--- src/rtl/mem_arb_pkg.sv ---
// Shared types and constants for the two-requester main-memory arbiter.
// Latency: none (declarations only).
// Backpressure: none (declarations only).
package mem_arb_pkg;

  // Default widths, sized to match main_memory.
  localparam int DEF_ADDR_W = 9;
  localparam int DEF_DATA_W = 9;

  // Transaction FSM: one access in flight at a time.
  typedef enum logic [1:0] {
    IDLE   = 2'd0,
    ACCESS = 2'd1,
    RESP   = 2'd2
  } arb_state_t;

  // Requester ids.
  localparam logic REQ_DP    = 1'b0;  // datapath (MAR/MDR), read/write
  localparam logic REQ_FETCH = 1'b1;  // instruction fetch (PC/MBR), read-only

endpackage

--- src/rtl/rr_arb2.sv ---
// Combinational 2-way round-robin pick between the datapath and fetch requesters.
// Latency: 0 cycles (pure combinational).
// Backpressure: none; the caller decides when a pick becomes a grant.
//
// Ports:
//   req0_i    - datapath request
//   req1_i    - fetch request
//   last_i    - id of the requester granted most recently
//   gnt_vld_o - at least one request is pending
//   gnt_id_o  - id of the winning requester (meaningful only when gnt_vld_o)
module rr_arb2
  import mem_arb_pkg::*;
(
  input  logic req0_i,
  input  logic req1_i,
  input  logic last_i,
  output logic gnt_vld_o,
  output logic gnt_id_o
);

  always_comb begin
    gnt_vld_o = req0_i | req1_i;
    if (req0_i && req1_i) begin
      // Contention: hand the grant to whoever did not win last time.
      gnt_id_o = ~last_i;
    end else if (req1_i) begin
      gnt_id_o = REQ_FETCH;
    end else begin
      gnt_id_o = REQ_DP;
    end
  end

endmodule

--- src/rtl/mem_arbiter.sv ---
// Arbitrates the datapath and fetch requesters onto main_memory port A, one transaction at a time.
// Latency: request sampled in IDLE -> memory access next cycle -> ack the cycle after (2 cycles); grants >= 3 cycles apart.
// Backpressure: level requests are held until ack; an ungranted request that drops is simply forgotten.
//
// Ports:
//   clk, rst                          - clock, synchronous active-high reset
//   req0, req0_we, req0_addr, req0_wdata - datapath request (read or write)
//   ack0, rdata0                      - datapath completion pulse and registered read data
//   req1, req1_addr                   - fetch request (read-only)
//   ack1, rdata1                      - fetch completion pulse and registered read data
//   mem_wen, mem_ren, mem_addr, mem_wdata, mem_rdata - main_memory port A (sync read, data one cycle after mem_ren)
module mem_arbiter
  import mem_arb_pkg::*;
#(
  parameter int ADDR_W = DEF_ADDR_W,
  parameter int DATA_W = DEF_DATA_W
) (
  input  logic              clk,
  input  logic              rst,
  input  logic              req0,
  input  logic              req0_we,
  input  logic [ADDR_W-1:0] req0_addr,
  input  logic [DATA_W-1:0] req0_wdata,
  output logic              ack0,
  output logic [DATA_W-1:0] rdata0,
  input  logic              req1,
  input  logic [ADDR_W-1:0] req1_addr,
  output logic              ack1,
  output logic [DATA_W-1:0] rdata1,
  output logic              mem_wen,
  output logic              mem_ren,
  output logic [ADDR_W-1:0] mem_addr,
  output logic [DATA_W-1:0] mem_wdata,
  input  logic [DATA_W-1:0] mem_rdata
);

  arb_state_t        state_q;
  logic              last_q;     // round-robin pointer: id granted most recently
  logic              id_q;       // owner of the in-flight transaction
  logic              we_q;       // in-flight transaction is a write
  logic              ack0_q;
  logic              ack1_q;
  logic [DATA_W-1:0] rdata0_q;
  logic [DATA_W-1:0] rdata1_q;
  logic              mem_wen_q;
  logic              mem_ren_q;
  logic [ADDR_W-1:0] mem_addr_q;
  logic [DATA_W-1:0] mem_wdata_q;

  logic              gnt_vld;
  logic              gnt_id;
  logic              gnt_we_d;

  rr_arb2 u_rr_arb2 (
    .req0_i    (req0),
    .req1_i    (req1),
    .last_i    (last_q),
    .gnt_vld_o (gnt_vld),
    .gnt_id_o  (gnt_id)
  );

  // Fetch can never write; req0_we only matters when the datapath wins.
  assign gnt_we_d = (gnt_id == REQ_DP) && req0_we;

  // The mem_* registers double as the address/data latches: they are loaded on
  // grant so they are valid for exactly the ACCESS cycle, and cleared on the
  // way out so port A reads as all-zero in every other state.
  always_ff @(posedge clk) begin
    if (rst) begin
      state_q     <= IDLE;
      last_q      <= REQ_FETCH;  // pretend fetch won last so the datapath is favoured first
      id_q        <= REQ_DP;
      we_q        <= 1'b0;
      ack0_q      <= 1'b0;
      ack1_q      <= 1'b0;
      rdata0_q    <= '0;
      rdata1_q    <= '0;
      mem_wen_q   <= 1'b0;
      mem_ren_q   <= 1'b0;
      mem_addr_q  <= '0;
      mem_wdata_q <= '0;
    end else begin
      ack0_q <= 1'b0;
      ack1_q <= 1'b0;
      case (state_q)
        IDLE: begin
          if (gnt_vld) begin
            id_q        <= gnt_id;
            last_q      <= gnt_id;
            we_q        <= gnt_we_d;
            mem_wen_q   <= gnt_we_d;
            mem_ren_q   <= ~gnt_we_d;
            mem_addr_q  <= (gnt_id == REQ_FETCH) ? req1_addr : req0_addr;
            mem_wdata_q <= (gnt_id == REQ_DP) ? req0_wdata : '0;
            state_q     <= ACCESS;
          end
        end
        ACCESS: begin
          mem_wen_q   <= 1'b0;
          mem_ren_q   <= 1'b0;
          mem_addr_q  <= '0;
          mem_wdata_q <= '0;
          // Ack is registered here so it is visible during RESP, while the
          // memory's read data is on mem_rdata.
          ack0_q      <= (id_q == REQ_DP);
          ack1_q      <= (id_q == REQ_FETCH);
          state_q     <= RESP;
        end
        RESP: begin
          if (!we_q) begin
            if (id_q == REQ_DP) begin
              rdata0_q <= mem_rdata;
            end else begin
              rdata1_q <= mem_rdata;
            end
          end
          state_q <= IDLE;
        end
        default: begin
          state_q <= IDLE;
        end
      endcase
    end
  end

  assign ack0      = ack0_q;
  assign ack1      = ack1_q;
  assign rdata0    = rdata0_q;
  assign rdata1    = rdata1_q;
  assign mem_wen   = mem_wen_q;
  assign mem_ren   = mem_ren_q;
  assign mem_addr  = mem_addr_q;
  assign mem_wdata = mem_wdata_q;

endmodule

--- config.mk ---
export PLATFORM = asap7
export DESIGN_NAME = mem_arbiter
export DESIGN_NICKNAME = d
export VERILOG_FILES = /design/src/rtl/mem_arb_pkg.sv /design/src/rtl/rr_arb2.sv /design/src/rtl/mem_arbiter.sv
export SDC_FILE = /design/constraint.sdc
export NUM_CORES = 1
export LEC_CHECK = 0
export BUFFER_PORTS_ARGS = -buffer_cell BUFx2_ASAP7_75t_R
export CAP_MARGIN = 20
export CORE_ASPECT_RATIO = 0.5
export CORE_UTILIZATION = 25
export CORNER = WC
export DETAILED_ROUTE_END_ITERATION = 12
export PLACE_DENSITY_LB_ADDON = 0.25
export RECOVER_POWER = 50
export SLEW_MARGIN = 20
export SYNTH_ARGS = -nofsm -noshare
export SYNTH_HDL_FRONTEND = slang
export SYNTH_SLANG_ARGS = --single-unit
export TNS_END_PERCENT = 1
--- constraint.sdc ---
# times in ps, capacitances in fF
create_clock -name clk -period 650 [get_ports clk]
set_clock_uncertainty 5 [all_clocks]
set_input_delay 0 -clock clk [delete_from_list [all_inputs] [get_ports clk]]
set_output_delay 0 -clock clk [all_outputs]
set_load 5 [all_outputs]
==> results.ini, run 1 <==
[synth]
async_flop_share_pct=0
syn_avg_cell_area_sq_um=0.131
netlist_area_sq_um=29.3
synthCells=223
synthAdderAreaFrac_pct=0
synth_seq_area_share_pct=44.8
yosys.area_share.simple_pct=9.51
synth_comb_area_leader=compound AO/OA/AOI/OAI gates
synth_warnings=1
synth_compound_area_share_pct=25.4
ys_types=21
synth-xor-area-share_pct=0
synth_nets=264
ys.flop_type=DFFHQNx1
ys_seq_elements=45

[layout]
n_antenna_cell=0
areaGrowthSynthToFinish_pct=32.1
fin_nets=385
mostFrequentLayoutCell=BUFx2
drive_above_1_share_pct=55.2
final_cells=400
final_cell_mix=BUFx2, INVx1, DFFHQNx1

[cts]
numCtsBuffers=5
clk_latency_ps=83
h-tree-depth=2
tritoncts=built
cts_buffer_depth=2
cts_root_buffer=BUFx4
clock-sinks=45
clkTransAtPathRegs_ps=37
cts_setup_buffers=0

[grt]
grt.total_usage_pct=4.82
grt_max_degree=24
grt_pass1_wl_um=1030
overflow=0
grt_pass1_vias=2406

[placed_design]
hpwl_um=453
io_buffer_count=80
placed_cells=325
routabilityCongestion=0.507

[drt]
drt_wl_total_um=642
drcViolationCount=0
ant_nets=0
routed.top_layer=M5
vias=2305
post_drt_wl_per_cell_um=1.61
wl_m4_um=48
avgViaCountPerCell=5.76
wl_m2_um=243
dr_wl_m3_um=300
first_pass_iters=2
drt-initial-drc-count=31

[floorplan]
dieArea_sq_um=167
die_x_um=17.3
placementRows=28
die_h_um=9.65
core-area_sq_um=115
start_util_pct=25.4
pin_count=81

[worst_setup_path]
crit_path_end_kind=flip-flop
critPathLaunchType=flip-flop
r2r_cells=4
r2r_end=rdata0[7]
cp_max_fo=18
r2r-start=id_q
crit_arrival_ps=438
timing_worst_setup_path_type=reg -> reg
required_ps=706
worst-r2r-setup-slack_ps=268

[sta]
setup_tns_ps=0
max_freq_ghz=2.62
min_period_ps=382
rsz0062_at_grt=false
worst_slew_pin_slew_ps=238
finalMaxSlewViolations=0
setup_violations=0
min_period_over_period_pct=58.8
hold_violations=0
relSlewSlack_pct=25.8

[flow_run]
maxCapViolCount=0

[power]
p_leak_uw=0.497
powerDensity_nw_per_um2=3610
ir_drop_mv=0.897

[worst_hold_path]
min_path_cells=4
hold_start=req0
hold_class=in -> reg
holdPathEnd=last_q

[run_status]
status=finished clean

## power breakdown
| group | switching (uW) | internal [uW] | leakage, uW |
|---|---|---|---|
| Combinational | 15.2 | 15.1 | 0.364 |
| Clock | 20.6 | 16.5 | 0.0136 |
| Sequential | 2.20 | 69.5 | 0.119 |
## metal layers
layer	vias up	global-route usage, %
M1	952	-
M2	1177	9.16
M3	117	9.80
M4	59	2.26
M5	0	2.33
M6	0	0
M7	-	0
## worst max-delay path, cell delays in order (launching register included)
cell and delay, ps:
DFFHQNx1 104, INVx2 22, OR4x1 140, NAND2x1 39
OA211x2 45
## layout make-up
cell class,instances,area [sq um]
fillers,567,76.4
clock buffers,6,0.714
clock inverters,1,0.0729
multi-input cells,96,10.2
well taps,56,1.63
inverters,48,2.11
repair buffers,148,10.8
flip-flops and latches,45,13.1
## sequential cells by signal (all words and copies together) (netlist names)
signal	flops
ack0	1
ack1	1
mem_wen	1
mem_addr	9
we_q	1
state_q	2
rdata1	9
mem_ren	1
mem_wdata	9
id_q	1
rdata0	9
last_q	1
## stage by stage
stage,worst slack (ps),total power [uW],area (sq um),hold slack [ps],util (%)
2_1_floorplan,301,94.9,29.3,6.45,-
3_3_place_gp,273,99.7,33.0,31.9,28.6
3_5_place_dp,272,99.8,33.0,32.1,28.6
4_1_cts,268,140,38.7,6.07,33.6
5_1_grt,250,144,38.7,5.24,33.6
6_report,268,140,38.7,8.06,33.6
## logic make-up (layout without fill, tap and decap cells)
group / Yosys count / in the layout
AOI/OAI and AO/OA: 65 / 65
buffers and inverters: 82 / 203
DFF: 45 / 45
and+or+nand+nor: 31 / 31
## how the worst max path moves through the flow
stage	end	startpoint	depth (start not counted)	slack [ps]
2_1_floorplan	rdata0[8]	id_q	7	301
3_3_place_gp	rdata0[6]	id_q	4	273
3_5_place_dp	rdata0[6]	id_q	4	272
4_1_cts	rdata0[0]	id_q	4	268
5_1_grt	rdata0[4]	state_q[0]	4	250
6_report	rdata0[7]	id_q	4	268
## repair_timing
action                    4_1_cts  5_1_grt
gates resized for setup         0        0
hold buffers                   68        0
hold endpoints to repair       40        0
## Yosys cell counts, types with 2 or more instances
cell	n	area (sq um)
OA211x2	29	3.38
BUFx2	12	0.875
AO22x1	19	2.49
OR4x1	2	0.204
DFFHQNx1	45	13.1
BUFx12f	2	0.525
AO21x1	13	1.14
INVx1	46	2.01
OA21x2	2	0.204
INVx2	2	0.117
NAND2x1	21	1.84
BUFx6f	11	1.60
BUFx3	9	0.787
AND2x2	2	0.175
NOR2x1	2	0.175
(Power assumes the default switching activity.)
==> inputs of run 2 (changes only) <==
- clock period: 650 -> 379 ps (I/O delays scaled with it)
==> run 2 against run 1 <==
Compared with the run above:
- worst hold slack lost 3.1 ps
- wire length unchanged
- flip-flop and latch count unchanged
- combinational power up 75%
- highest routed layer unchanged
- fmax is 12% higher
- global-route usage barely moved
- non-clock buffer count rose by 5
- register-to-register slack lost 230 ps
- critical path depth increased by 1
- sequential share of layout area down 0.68 points
- setup slack worse by 230 ps
- power up 84%
==> results.ini, run 2 (synthesis gave the netlist of run 1 again) <==
[run_status]
status=finished clean

[cts]
tritoncts=built
cts_buffer_depth=2
cts_setup_buffers=0
clkTransAtPathRegs_ps=42
clk_latency_ps=84
clock-sinks=45
h-tree-depth=2
cts_root_buffer=BUFx4
numCtsBuffers=5

[power]
ir_drop_mv=1.51
report.power.total_uw=256
p_leak_uw=0.513
powerDensity_nw_per_um2=6500

[flow_run]
maxCapViolCount=0

[floorplan]
start_util_pct=25.4
dieArea_sq_um=167
die_h_um=9.65
core-area_sq_um=115
die_x_um=17.3
placementRows=28
pin_count=81

[sta]
finalMaxSlewViolations=0
relSlewSlack_pct=55.0
max_freq_ghz=2.93
rsz0062_at_grt=false
worst_slew_pin_slew_ps=144
hold_violations=0
setup_tns_ps=0
min_period_over_period_pct=90.1
min_period_ps=341
whs_ps=4.96
setup_violations=0
layout_setup_ws_ps=37.6

[drt]
post_drt_wl_per_cell_um=1.58
drt_wl_total_um=642
ant_nets=0
vias=2343
drcViolationCount=0
first_pass_iters=4
avgViaCountPerCell=5.77
drt-initial-drc-count=62

[grt]
grt.total_usage_pct=4.85
grt_pass1_vias=2342
overflow=0
grt_pass1_wl_um=1020
grt_max_degree=22

[worst_setup_path]
r2r_end=rdata0[0]
cpMaxStageDelayCell=DFFHQNx1
critPathLaunchType=flip-flop
timing_worst_setup_path_type=reg -> reg
crit_arrival_ps=400
cp_max_fo=18
slowest_delay_ps=106
r2r_cells=5
required_ps=437
worst-r2r-setup-slack_ps=38
path_cells=INVx2, OR4x1, BUFx3, NAND2x1, OA211x2
r2r-start=id_q
crit_path_end_kind=flip-flop

[layout]
n_antenna_cell=0
final_cell_mix=BUFx2, INVx1, DFFHQNx1
seq_area_sq_um=13.1
drive_above_1_share_pct=56.3
areaGrowthSynthToFinish_pct=34.8
fill_cells=556
mostFrequentLayoutCell=BUFx2
fin_nets=390
multi_input_area_sq_um=10.3

[placed_design]
io_buffer_count=80
routabilityCongestion=0.514
dp_slack_ps=40.7
hpwl_um=454

[worst_hold_path]
hold_start=req0
min_path_cells=4
holdPathEnd=last_q
hold_class=in -> reg

-- run 2: cell count changes in the layout (fill, tap and decap cells not counted), sizes merged --
cell  delta
BUF      +5
INV      +1
-- run 2: layer usage --
layer / up-vias / wire [um] / global-route usage (%)
M3: 129 / 299 / 9.57
M7: - / 0 / 0
M6: 0 / 0 / 0
M2: 1192 / 235 / 9.49
M1: 963 / - / -
M4: 59 / 57 / 2.29
M5: 0 / 49 / 2.38
-- run 2: per-stage QoR --
step	instances	util (%)	cell area (sq um)
2_1_floorplan	223	-	29.3
3_3_place_gp	329	28.9	33.3
3_5_place_dp	329	28.9	33.3
4_1_cts	406	34.2	39.4
5_1_grt	406	34.3	39.5
6_report	406	34.3	39.5
-- run 2: what timing repair did --
action                                 CTS  global route
hold buffers                            69             0
resized for setup                        0             1
endpoints found under the hold margin   41             0
setup endpoints to repair                0            10
-- run 2: worst max-delay path by stage --
| stage | cells past startpoint | to | slack [ps] | from |
|---|---|---|---|---|
| after floorplan | 7 | rdata0[8] | 30 | id_q |
| after global placement | 5 | rdata0[7] | 45 | id_q |
| after detailed placement | 4 | mem_addr[0] | 41 | state_q[0] |
| after CTS | 5 | mem_wdata[0] | 11 | state_q[0] |
| after global routing | 5 | rdata1[6] | 24 | state_q[0] |
| final | 5 | rdata0[0] | 38 | id_q |
-- run 2: critical path: cells and delay by family (launching register included) --
kind | cells | cell delay [ps]
and+or+nand+nor | 2 | 86
AOI/OAI and AO/OA | 1 | 41
DFF | 1 | 106
buffers and inverters | 2 | 76
-- run 2: final cells by class --
| type | count | area share, % |
|---|---|---|
| clock buffers | 6 | 2.40 |
| multi-input cells | 96 | 26.1 |
| well taps | 56 | 4.14 |
| clock inverters | 2 | 0.443 |
| inverters | 48 | 5.36 |
| flip-flops and latches | 45 | 33.2 |
| repair buffers | 153 | 28.3 |
-- run 2: power breakdown --
group | switching [uW] | internal (uW)
Combinational | 27.0 | 26.4
Clock | 38.8 | 41.7
Sequential | 3.02 | 119
Total | 68.8 | 187
